## src/rtl/obstacle_pkg.sv

```systemverilog
// Shared types and constants for the two-lane obstacle scheduler.
// The game state encoding is visible on the scheduler's state port.
package obstacle_pkg;

    typedef enum logic [1:0] {
        IDLE = 2'd0,
        RUN  = 2'd1,
        HIT  = 2'd2,
        OVER = 2'd3
    } game_state_t;

    localparam int SPAWN_X_DEFAULT = 740;
    localparam int SCREEN_W        = 800;
    localparam int ROW_COUNT       = 4;

    localparam int X_W     = 10;
    localparam int ROW_W   = 2;
    localparam int TYPE_W  = 2;
    localparam int LEVEL_W = 3;
    localparam int DIST_W  = 16;

    // Bump the random row by one when it would line up with the other lane.
    function automatic logic [ROW_W-1:0] pick_row(input logic [ROW_W-1:0] rnd_row,
                                                  input logic [ROW_W-1:0] other_row);
        return (rnd_row == other_row) ? ROW_W'(rnd_row + 1'b1) : rnd_row;
    endfunction

endpackage

```

## src/rtl/obstacle_scheduler_step_timer.sv

```systemverilog
// Step pulse generator: level-dependent period, tick counter, distance and level.
// The period shrinks by TICK_DEC per level down to a TICK_MIN floor.
module step_timer
    import obstacle_pkg::*;
#(
    parameter int TICK_BASE   = 1023,
    parameter int TICK_DEC    = 64,
    parameter int TICK_MIN    = 255,
    parameter int LEVEL_STEPS = 512,
    parameter int MAX_LEVEL   = 7
) (
    input  logic               clk,
    input  logic               reset_n,
    input  logic               run,
    input  logic               clear,
    input  logic               hold,
    output logic               step,
    output logic               step_due,
    output logic [LEVEL_W-1:0] level,
    output logic [DIST_W-1:0]  distance
);

    localparam int PER_W       = 11;
    localparam int LEVEL_SHIFT = $clog2(LEVEL_STEPS);

    logic [PER_W-1:0]   tick_cnt;
    logic [PER_W-1:0]   period;
    logic [PER_W-1:0]   dec;
    logic [DIST_W-1:0]  level_raw;
    logic [LEVEL_W-1:0] level_next;

    // NOTE: every always_comb output gets a default first so no path can infer a latch.
    always_comb begin
        period = PER_W'(TICK_MIN);
        dec    = PER_W'(level) * PER_W'(TICK_DEC);
        if (({1'b0, dec} + 12'(TICK_MIN)) <= 12'(TICK_BASE))
            period = PER_W'(TICK_BASE) - dec;
    end

    always_comb begin
        level_raw  = distance >> LEVEL_SHIFT;
        level_next = level_raw[LEVEL_W-1:0];
        if (level_raw > DIST_W'(MAX_LEVEL))
            level_next = LEVEL_W'(MAX_LEVEL);
    end

    // A collision in the same cycle wins over the step.
    assign step     = run && !hold && (tick_cnt == period);
    assign step_due = run && (PER_W'(tick_cnt + 1'b1) == period);

    // NOTE: state registers use non-blocking assignments so every flop samples pre-edge values.
    always_ff @(posedge clk or negedge reset_n) begin
        if (!reset_n) begin
            tick_cnt <= '0;
            distance <= '0;
            level    <= '0;
        end else if (clear) begin
            tick_cnt <= '0;
            distance <= '0;
            level    <= '0;
        end else begin
            if (run)
                tick_cnt <= (tick_cnt == period) ? '0 : PER_W'(tick_cnt + 1'b1);
            if (step && (distance != '1))
                distance <= distance + 1'b1;
            level <= level_next;
        end
    end

endmodule

```

## src/rtl/obstacle_scheduler.sv

```systemverilog
// Game controller: IDLE/RUN/HIT/OVER state machine plus the two-lane respawn arbiter.
// Step timing, distance and level live in step_timer.
module obstacle_scheduler
    import obstacle_pkg::*;
#(
    parameter int TICK_BASE   = 1023,
    parameter int TICK_DEC    = 64,
    parameter int TICK_MIN    = 255,
    parameter int LEVEL_STEPS = 512,
    parameter int MAX_LEVEL   = 7,
    parameter int SPAWN_X     = SPAWN_X_DEFAULT,
    parameter int MIN_GAP     = 180,
    parameter int HIT_CYCLES  = 2047
) (
    input  logic               clk,
    input  logic               reset_n,
    input  logic               start,
    input  logic               collision,
    input  logic [1:0]         spawn_req,
    input  logic [X_W-1:0]     obs1_x,
    input  logic [X_W-1:0]     obs2_x,
    input  logic [3:0]         rnd,
    output logic               step,
    output logic [1:0]         spawn_gnt,
    output logic [ROW_W-1:0]   spawn_row,
    output logic [TYPE_W-1:0]  spawn_type,
    output logic [LEVEL_W-1:0] level,
    output logic [DIST_W-1:0]  distance,
    output logic [1:0]         state
);

    localparam int                HIT_W   = $clog2(HIT_CYCLES + 1);
    localparam logic [X_W-1:0]    LIMIT_X = X_W'(SPAWN_X - MIN_GAP);

    game_state_t      cur_state, next_state;
    logic [HIT_W-1:0] hit_cnt;
    logic             run, clear, step_due;

    logic [1:0]       gnt_q;
    logic [1:0]       elig;
    logic             gnt_lane;
    logic             grant_ok;
    logic             rr_ptr;
    logic [ROW_W-1:0] new_row;
    logic [ROW_W-1:0] last_row [2];

    assign run   = (cur_state == RUN);
    assign clear = (cur_state == IDLE) && start;
    assign state = cur_state;

    step_timer #(
        .TICK_BASE   (TICK_BASE),
        .TICK_DEC    (TICK_DEC),
        .TICK_MIN    (TICK_MIN),
        .LEVEL_STEPS (LEVEL_STEPS),
        .MAX_LEVEL   (MAX_LEVEL)
    ) u_step_timer (
        .clk      (clk),
        .reset_n  (reset_n),
        .run      (run),
        .clear    (clear),
        .hold     (collision),
        .step     (step),
        .step_due (step_due),
        .level    (level),
        .distance (distance)
    );

    always_ff @(posedge clk or negedge reset_n) begin
        if (!reset_n) cur_state <= IDLE;
        else          cur_state <= next_state;
    end

    always_comb begin
        next_state = cur_state;
        case (cur_state)
            IDLE:    if (start)            next_state = RUN;
            RUN:     if (collision)        next_state = HIT;
            HIT:     if (hit_cnt == '0)    next_state = OVER;
            OVER:    if (start)            next_state = IDLE;
            default:                       next_state = IDLE;
        endcase
    end

    // Loaded so that OVER follows exactly HIT_CYCLES cycles spent in HIT.
    always_ff @(posedge clk or negedge reset_n) begin
        if (!reset_n)
            hit_cnt <= '0;
        else if (run && collision)
            hit_cnt <= HIT_W'(HIT_CYCLES - 1);
        else if ((cur_state == HIT) && (hit_cnt != '0))
            hit_cnt <= hit_cnt - 1'b1;
    end

    // A lane whose partner is itself waiting at x==0 is off screen, so it never blocks.
    always_comb begin
        elig[0]  = spawn_req[0] && ((obs2_x <= LIMIT_X) || spawn_req[1]);
        elig[1]  = spawn_req[1] && ((obs1_x <= LIMIT_X) || spawn_req[0]);
        gnt_lane = 1'b0;
        case (elig)
            2'b11:   gnt_lane = rr_ptr;
            2'b10:   gnt_lane = 1'b1;
            default: gnt_lane = 1'b0;
        endcase
        // Holding off while a grant is out keeps a still-high request from being re-granted,
        // and skipping step_due keeps the grant out of the step cycle.
        grant_ok = run && !collision && !step_due && (gnt_q == 2'b00) && (elig != 2'b00);
        new_row  = pick_row(rnd[1:0], last_row[~gnt_lane]);
    end

    // NOTE: the two-entry last_row array is reset because its contents steer the first grants.
    always_ff @(posedge clk or negedge reset_n) begin
        if (!reset_n) begin
            gnt_q       <= 2'b00;
            spawn_row   <= '0;
            spawn_type  <= '0;
            rr_ptr      <= 1'b0;
            last_row[0] <= ROW_W'(0);
            last_row[1] <= ROW_W'(1);
        end else begin
            gnt_q <= 2'b00;
            if (grant_ok) begin
                gnt_q              <= gnt_lane ? 2'b10 : 2'b01;
                spawn_row          <= new_row;
                spawn_type         <= rnd[3:2];
                last_row[gnt_lane] <= new_row;
                rr_ptr             <= ~gnt_lane;
            end
        end
    end

    assign spawn_gnt = (run && !collision) ? gnt_q : 2'b00;

endmodule

```

## config.mk

```make
export PLATFORM = asap7
export DESIGN_NAME = obstacle_scheduler
export DESIGN_NICKNAME = d
export VERILOG_FILES = /design/src/rtl/obstacle_pkg.sv /design/src/rtl/obstacle_scheduler_step_timer.sv /design/src/rtl/obstacle_scheduler.sv
export SDC_FILE = /design/constraint.sdc
export NUM_CORES = 1
export LEC_CHECK = 0
export CAP_MARGIN = 20
export CORE_MARGIN = 1
export CORE_UTILIZATION = 50
export CORNER = WC
export DETAILED_ROUTE_END_ITERATION = 10
export DONT_BUFFER_PORTS = 1
export GPL_TIMING_DRIVEN = 0
export PLACE_DENSITY = 0.79
export SETUP_SLACK_MARGIN = 2.0
export SYNTH_ARGS = -nofsm -noshare
export SYNTH_HDL_FRONTEND = slang
export SYNTH_SLANG_ARGS = --single-unit
```

## constraint.sdc

```tcl
# times in ps, capacitances in fF
create_clock -name clk -period 1130 [get_ports clk]
set_input_delay 226 -clock clk [delete_from_list [all_inputs] [get_ports clk]]
set_output_delay 226 -clock clk [all_outputs]
set_load 1 [all_outputs]
```

# Word level (Yosys, flattened, before mapping)
# Cells that the tools add are included.
[word_totals]
register_bits = 54
input_bits = 30
wordCells = 92
[op_classes]
add_sub_neg = 6
order_cmp = 7
n_eq_ne = 13
muxes = 26
n_bitwise = 3
reduce_logical = 26
[op_table]
columns = ["operator", "count"]
rows = [
  ["$mux 11", 6],
  ["$mux 16", 2],
  ["$mux 2", 12],
  ["$eq 11x11->1", 2],
  ["$le 10x10->1 const B", 2],
  ["$add 16x1->16 const B", 1],
  ["$ne 16x16->1 const B", 1],
  ["$logic_and 1x1->1", 13],
  ["$le 12x10->1 const B", 1],
  ["$add 11x1->11 const B", 1],
  ["$logic_not 11->1", 1],
  ["$reduce_bool 11->1", 1],
  ["$sub 10x9->11 const A", 1],
  ["$sub 11x1->11 const B", 1],
  ["$add 9x8->10 const B", 1],
  ["$eq 2x2->1 const B", 4],
  ["$ne 2x2->1 const B", 4],
  ["$pmux 2 s4", 1],
  ["$reduce_bool 2->1", 4],
  ["$gt 7x3->1 const B", 1],
  ["$mux 3", 2],
  ["$bwmux 4", 1],
  ["$ge 2x2->1 const B", 2],
  ["$logic_not 2->1", 2],
  ["other kinds (11)", 14],
]

# Logic depth before layout (Yosys ltp)
# Gate-level depths: netlist (run 1).
[logic_depth]
ltp_word = 13
depth_mapped = 8
depth_no_buf = 6

# Modules after synthesis
# Synthesis (run 1) repeated with hierarchy kept, for this count alone.
[hier_totals]
cells_unflattened = 370
area_unflattened_um2 = 51.278
[by_module_without_submodules]
columns = ["mod", "n_inst", "cells_each", "area_each_um2"]
rows = [
  ["step_timer", 1, 212, 29.058],
  ["obstacle_scheduler", 1, 158, 22.220],
]

# Worst setup path before layout (run 1)
# No wires, ideal clock.
[synth_path]
path_type = "input -> register"
from = "input obs1_x[2]"
to = "register spawn_row[0]"
setup_ps = 37.5
t_arrival_ps = 576.7
required_time_ps = 1092.5
path_slack_ps = 515.8
path_stages = 7
path_buffers = 1
cell_sequence = "OR4x1 AND5x1 OR3x1 BUFx2 OA211x2 OR4x1 OAI21x1"
[synth_via]
elab_chain_cells = 12
word_cells_on_any_way = 15
[synth_lines]
columns = ["element", "line_no", "text"]
rows = [
  ["start, declared", "obstacle_scheduler.sv:20", "input logic [X_W-1:0] obs1_x,"],
  ["$le 10x10->1 *", "obstacle_scheduler.sv:98", "elig[1] = spawn_req[1] && ((obs1_x <= LIMIT_X) || spawn_req[0]);"],
  ["$logic_or 1x1->1 *", "obstacle_scheduler.sv:98", ""],
  ["$logic_and 1x1->1 *", "obstacle_scheduler.sv:98", ""],
  ["$eq 2x2->1", "obstacle_scheduler.sv:100", "case (elig)"],
  ["$pmux 1 s2", "obstacle_scheduler.sv:100", ""],
  ["$not 1->1", "obstacle_scheduler.sv:108", "new_row = pick_row(rnd[1:0], last_row[~gnt_lane]);"],
  ["$not 1->2", "obstacle_scheduler.sv:108", ""],
  ["$mux 2 (not written as such) (3 in series)", "obstacle_scheduler.sv:108", ""],
  ["$eq 2x2->1", "obstacle_pkg.sv:25", "return (rnd_row == other_row) ? ROW_W'(rnd_row + 1'b1) : rnd_row;"],
  ["$mux 2", "obstacle_pkg.sv:25", ""],
  ["end signal, assigned", "obstacle_scheduler.sv:124", "spawn_row <= new_row;"],
  ["end, declared", "obstacle_scheduler.sv:25", "output logic [ROW_W-1:0] spawn_row,"],
]
# Mark *: on every way between the ends. The rest lies on a longest branch, timed or not. The select of a mux whose other input is x is not followed.
# A chain may end at the register's enable or synchronous reset.

# Worst setup path after layout (run 1)
[layout_path]
from = "register u_step_timer.tick_cnt[1]"
to = "output step"
[layout_via]
elab_chain_cells = 2
[layout_lines]
columns = ["element", "line_no", "text"]
rows = [
  ["start, declared", "obstacle_scheduler_step_timer.sv:26", "logic [PER_W-1:0] tick_cnt;"],
  ["start signal, assigned", "obstacle_scheduler_step_timer.sv:63", "tick_cnt <= (tick_cnt == period) ? '0 : PER_W'(tick_cnt + 1'b1);"],
  ["$eq 11x11->1", "obstacle_scheduler_step_timer.sv:48", "assign step = run && !hold && (tick_cnt == period);"],
  ["$logic_and 1x1->1", "obstacle_scheduler_step_timer.sv:48", ""],
  ["end, declared", "obstacle_scheduler.sv:23", "output logic step,"],
]
# No other way between the ends.

==> impl_metrics.ini, run 1 <==
[clock_tree]
clock_latency_ps = 91
cts_setup_buffers = 0
cts-root-buf = BUFx2
cts_tree = built
htree_num_levels = 2
ctsResizeCount = 0
cts_buffers = 5
cts_buffer_depth = 2
cts_sinks = 54
path_clk_slew_ps = 77
holdBufCountCts = 0

[min_path]
hold_path_class = flop to flop
whs_path_depth = 1

[global_routing]
grt_pass1_vias = 3303
grt_max_degree = 55
grt_pass1_wl_um = 1490
grtUsageTotal = 0.0758
grt_overflow = 0

[yosys]
netlist_instances = 360
synth_common_cells = 54 x DFFASRHQNx1, 47 x INVx1, 33 x AND3x1
synthArstFlopShare = 1.00
yosys_warnings = 1
yosys.area.top_type = DFFASRHQNx1
yosysMostFrequentCell = DFFASRHQNx1
yosysSeqAreaShare = 0.407
synth.avg_cell_area_um2 = 0.140
synth_area_um2 = 50.2
synth_top_cell_area_share = 0.407
synth_top_cells_by_area = DFFASRHQNx1 41%, AND3x1 5.7%, INVx1 4.1%, AO21x1 4.0%, OA21x2 3.7%
ys_ff_latch = 54
ys_types = 37
synth_ff_type = DFFASRHQNx1

[route]
route.m4.wl_um = 89
drt-m2-wl_um = 325
drc_errors = 0
drt_wl_total_um = 889
ant_nets = 0
dr.pass1.iters = 4
wl_per_cell_um = 1.80
vias = 3422
via_per_inst = 6.94
dr.first_iter.drc_count = 69
wl_m3_um = 426

[timing]
relSlewSlack = 0.596
finalSetupViolCount = 0
final_max_slew_viol_count = 0
setup_tns_ps = 0
max_freq_mhz = 1420
rsz0062_at_grt = no
post-route-period-util = 0.624
layout_min_cycle_time_ps = 705
finalHoldViolations = 0
tightest_slew_ps = 129
clock_skew_ps = 11.2

[critical_path]
startpoint_type = flop
cp_data_required_time_ps = 904
rr_worst_depth = 7
cp_cell_sequence = OR4x2 -> OR4x2 -> NOR3x1
path_max_fanout = 8
critPathKind = flop to output port
crit_cells = 3
cp_common_cell = OR4x2
cp.arrival_ps = 479
r2r_slack_ps = 521
crit_buf_inv = 0
worst_path_largest_cell_delay_ps = 139
cp-end-kind = output port
cp_slowest_cell = DFFASRHQNx1
crit_family = simple AND/OR/NAND/NOR gates

[finish]
drive_gt1_frac = 0.249
area_growth_pct = 10.3
num_antenna_cells = 0
finish.utilization = 0.571
nets = 450
n_fill_cell = 503
fin_area_um2 = 55.4

[die]
io_pins = 58
die_width_um = 12.0
die_h_um = 12.0
core_area_um2 = 97.1
row_count = 36
start_util = 0.517
die_area_um2 = 145

[placement]
dp_hpwl_um = 680
portBuffers = 0
place_area_um2 = 54.7
place.gp.congestion = 0.554

[run_status]
status = complete, no violations

[run]
drv_cap = 0

[pwr]
leakagePower_nw = 551
vdd_drop_max_mv = 1.28
power_density_mw_per_mm2 = 2500
==> layout make-up <==
type | count | area (µm²) | area share
Buffer | 15 | 1.37 | 0.0247
Clock buffer | 6 | 0.569 | 0.0103
Clock inverter | 2 | 0.190 | 0.00342
Inverter | 47 | 2.06 | 0.0371
Multi-Input combinational cell | 243 | 26.3 | 0.475
Sequential cell | 54 | 20.5 | 0.369
Tap cell | 72 | 2.10 | 0.0379
Tie cell | 54 | 2.36 | 0.0426
==> worst reg2reg max path: cells and delay by family, from the launching register on <==
kind	cells	stage delay [ps]
xor+xnor	1	43
simple gates	4	305
buf+inv	1	43
flops	1	139
compound gates	1	54
==> report_power, final <==
| group | leakage [nW] | total [W] | internal, W | switching (W) |
|---|---|---|---|---|
| Combinational | 420 | 0.0000661 | 0.0000323 | 0.0000334 |
| Clock | 12.1 | 0.0000220 | 0.00000747 | 0.0000145 |
| Sequential | 119 | 0.0000506 | 0.0000444 | 0.00000604 |
| Total | 551 | 0.000139 | 0.0000841 | 0.0000540 |
==> path summary, 6_finish.rpt <==
check                                             to                 startpoint
min in group asynchronous  u_step_timer.tick_cnt[10]                    reset_n
max                                             step   u_step_timer.tick_cnt[1]
max reg2reg                              last_row[0]   u_step_timer.tick_cnt[1]
min                        u_step_timer.tick_cnt[10]  u_step_timer.tick_cnt[10]
max in group asynchronous                last_row[0]                    reset_n
min reg2reg                u_step_timer.tick_cnt[10]  u_step_timer.tick_cnt[10]
==> cells in the final DEF, fill, tap and decap left out, drive strengths merged, types with 11 or more instances in the layout <==
| cell type | netlist | routed |
|---|---|---|
| TIEHI | 1 | 54 |
| DFFASRHQN | 54 | 54 |
| NAND2 | 18 | 18 |
| NOR2 | 15 | 15 |
| AOI21 | 11 | 11 |
| AO21 | 25 | 25 |
| BUF | 15 | 21 |
| OR4 | 14 | 14 |
| OR3 | 16 | 16 |
| AND2 | 17 | 17 |
| INV | 47 | 49 |
| AND3 | 33 | 33 |
| OA21 | 18 | 18 |
==> kinds of logic (layout without fill, tap and decap cells) <==
kind of cell / Yosys count / count (layout) / share of synthesized area
buffers and inverters: 62 / 70 / 0.0682
DFF: 54 / 54 / 0.407
xor gates and xnor gates: 16 / 16 / 0.0517
and+or+nand+nor: 139 / 139 / 0.262
other: 1 / 54 / 0.000871
AOI/OAI and AO/OA: 88 / 88 / 0.210
==> state kept, by name (all words and copies together), names as in the netlist <==
signal / count
u_step_timer.distance: 16
hit_cnt: 11
u_step_timer.tick_cnt: 11
last_row: 4
u_step_timer.level: 3
gnt_q: 2
spawn_row: 2
spawn_type: 2
state: 2
rr_ptr: 1
==> stage by stage <==
stage | cells | setup WS (ps) | total power [W] | hold WS (ps)
2_1_floorplan | 413 | 516 | 0.000111 | 79.0
3_3_place_gp | 485 | 497 | 0.000117 | 82.2
3_5_place_dp | 485 | 495 | 0.000118 | 83.4
4_1_cts | 493 | 423 | 0.000139 | 80.5
5_1_grt | 493 | 408 | 0.000145 | 80.1
6_report | 493 | 425 | 0.000139 | 80.9
==> metal layers <==
metal  global-route usage  part of all wire  up-vias
M7                      0                 0        -
M6                      0                 0        0
M5                 0.0269             0.053        0
M4                 0.0272              0.10       50
M3                  0.149              0.48      192
M2                  0.170              0.37     1874
M1                      -                 -     1306
(Power assumes the default switching activity.)
==> run 2, diff against run 1 <==
Settings changed: ABC_AREA set to 1, PLACE_DENSITY 0.79 to 0.81.
Clock period 1130 ps to 600 ps, I/O delays scaled along.
==> run 2 against run 1 <==
Against the previous run: non-clock buffer count up 1; synthesized area up 6.5%; synthesized cell count up 11%; final cell count up 11%; setup slack worse by 400 ps; sequential cell count unchanged; clock power up 66%; sequential power up 91%.
==> impl_metrics.ini, run 2 <==
[global_routing]
grt_overflow = 0
grt_pass1_wl_um = 1490
grt_pass1_vias = 3373
grtUsageTotal = 0.0728
grt_max_degree = 55

[critical_path]
cp.arrival_ps = 459
startpoint_type = flop
cp-end-kind = output port
reg2reg_to = u_step_timer.distance[3]
crit_buf_inv = 2
crit_family = simple AND/OR/NAND/NOR gates
startpoint = u_step_timer.tick_cnt[8]
cp_cell_sequence = INVx1 -> NAND2x1 -> AND2x2 -> AND4x1 -> NAND2x1 -> INVx2
rr_worst_depth = 9
cp_data_required_time_ps = 480
cp_slowest_cell = DFFASRHQNx1
r2r_slack_ps = 69
worst_path_largest_cell_delay_ps = 128
worstReg2RegStart = u_step_timer.distance[1]
path_max_fanout = 4
crit_cells = 6
cp_common_cell = NAND2x1
critPathKind = flop to output port

[min_path]
hold_end = spawn_type[1]
min-delay-start = rnd[3]
hold_path_class = input port to flop
whs_path_depth = 1

[placement]
place_area_um2 = 58.1
place.gp.congestion = 0.565
portBuffers = 0
dp_hpwl_um = 690

[timing]
clock_skew_ps = 11.8
layout_min_cycle_time_ps = 579
relSlewSlack = 0.464
finalSetupViolCount = 0
tightest_slew_ps = 171
rsz0062_at_grt = no
max_freq_mhz = 1730
post-route-period-util = 0.965
setup_tns_ps = 0
finalHoldViolations = 0
final_max_slew_viol_count = 0

[clock_tree]
cts_tree = built
path_clk_slew_ps = 81
cts_buffers = 5
cts_sinks = 54
cts_buffer_depth = 2
cts-root-buf = BUFx2
clock_latency_ps = 90
htree_num_levels = 2

[yosys]
ys_ff_latch = 54
synth_top_cell_area_share = 0.382
synth_common_cells = 63 x INVx1, 54 x DFFASRHQNx1, 39 x NAND2x1
synth_top_cells_by_area = DFFASRHQNx1 38%, OAI21x1 8.1%, AOI21x1 7.0%, NAND2x1 6.4%, NOR2x1 6.2%
synthArstFlopShare = 1.00
ys_types = 34
synth_area_um2 = 53.5
synth.avg_cell_area_um2 = 0.134
yosys.area.top_type = DFFASRHQNx1
yosysMostFrequentCell = INVx1
yosys_warnings = 1
synth_ff_type = DFFASRHQNx1
netlist_instances = 398
yosysSeqAreaShare = 0.382

[die]
die_h_um = 12.3
die_area_um2 = 152
row_count = 38
die_width_um = 12.3
start_util = 0.506
io_pins = 58
core_area_um2 = 106

[run]
drv_cap = 0

[finish]
top_register = u_step_timer.distance
final_common_cell = INVx1
layout_common_cells = 62 x INVx1, 54 x DFFASRHQNx1, 54 x TIEHIx1
largest_register_ffs = 16
num_antenna_cells = 0
reg_top3 = u_step_timer.distance x16, hit_cnt x11, u_step_timer.tick_cnt x11
fin_area_um2 = 59.5
nets = 498
area_growth_pct = 11.2
n_fill_cell = 531
drive_gt1_frac = 0.205

[pwr]
leakagePower_nw = 590
p_comb_frac = 0.472
netSwitchingPower_w = 0.000112
power_density_mw_per_mm2 = 4230
switching_share = 0.446
pwr-share-clk = 0.145
vdd_drop_max_mv = 2.18
internal-power_w = 0.000139
seqPwrFrac = 0.382

[route]
dr.pass1.iters = 3
wl_m3_um = 457
via_per_inst = 6.42
drt-m2-wl_um = 293
dr.first_iter.drc_count = 27
drc_errors = 0
route.m4.wl_um = 78
ant_nets = 0
wl_per_cell_um = 1.60
drt_wl_total_um = 873
vias = 3497

[run_status]
status = complete, no violations
==> run 2: cell count changes in the layout (fill, tap and decap cells not counted), sizes merged, moves of 8 or more <==
cell	previous run	this run
XOR2	6	17
NOR2	15	46
AOI21	11	32
AND3	33	11
OAI21	10	37
XNOR2	10	1
OR2	10	0
OR4	14	1
NAND2	18	42
OR3	16	3
OA21	18	10
INV	49	77
==> run 2: how the worst max path moves through the flow <==
stage / to / slack [ps]
after floorplan: spawn_row[0] / 116
final: step / 21
after global routing: step / 2
after detailed placement: spawn_row[1] / 74
after global placement: u_step_timer.distance[6] / 81
after CTS: step / 3
==> run 2: kinds of logic after synthesis <==
kind of cell / count (synthesis) / share of synthesized area
flops: 54 / 0.382
other cells: 1 / 0.000817
simple gates: 139 / 0.267
xor+xnor: 18 / 0.0545
compound gates: 106 / 0.222
buf+inv: 80 / 0.0735
==> run 2: stage by stage <==
step	instances	setup WS (ps)	power [W]	hold WS (ps)	util
after floorplan	451	116	0.000200	77.2	-
after global placement	527	80.7	0.000210	82.0	0.549
after detailed placement	527	74.3	0.000212	83.1	0.549
after CTS	539	2.62	0.000251	21.3	0.558
after global routing	545	2.22	0.000263	14.7	0.562
final	545	21.3	0.000252	21.9	0.562
==> run 2: area by class of cell <==
| class | count | area [µm²] | area share |
|---|---|---|---|
| Multi-Input combinational cell | 263 | 29.1 | 0.488 |
| Sequential cell | 54 | 20.5 | 0.344 |
| Inverter | 74 | 3.44 | 0.0578 |
| Tie cell | 54 | 2.36 | 0.0397 |
| Tap cell | 76 | 2.22 | 0.0372 |
| Timing Repair Buffer | 10 | 0.831 | 0.0140 |
| Buffer | 6 | 0.510 | 0.00857 |
| Clock buffer | 5 | 0.365 | 0.00612 |
| Clock inverter | 3 | 0.248 | 0.00416 |
==> run 2: worst register-to-register path, stage by stage (launching register included) <==
cell and delay [ps]:
DFFASRHQNx1 125, NOR2x1 41, NAND2x1 35, NOR2x1 38
AND3x2 53, NAND3x2 38, NOR2x2 35, AOI21x1 83
NAND2x1 39, OAI21x1 18
==> run 2: power by group through the flow <==
stage / clock network, W / registers [W] / logic [W]
after floorplan: 0 / 0.0000987 / 0.000101
after global placement: 0 / 0.0000997 / 0.000110
after detailed placement: 0 / 0.000100 / 0.000112
after CTS: 0.0000369 / 0.0000969 / 0.000117
after global routing: 0.0000393 / 0.0000976 / 0.000127
final: 0.0000366 / 0.0000964 / 0.000119
==> run 2: metal layers <==
| metal | track usage | share of wire |
|---|---|---|
| M7 | 0 | 0 |
| M6 | 0 | 0 |
| M5 | 0.0192 | 0.050 |
| M4 | 0.0249 | 0.089 |
| M3 | 0.159 | 0.52 |
| M2 | 0.151 | 0.34 |
==> run 2: timing repair <==
item | in CTS | in global routing
setup buffers | 3 | 6
hold buffers | 1 | 0
hold endpoints to repair | 54 | 0
cloned | 0 | 0
pin swaps | 0 | 1
setup endpoints to repair | 1 | 1
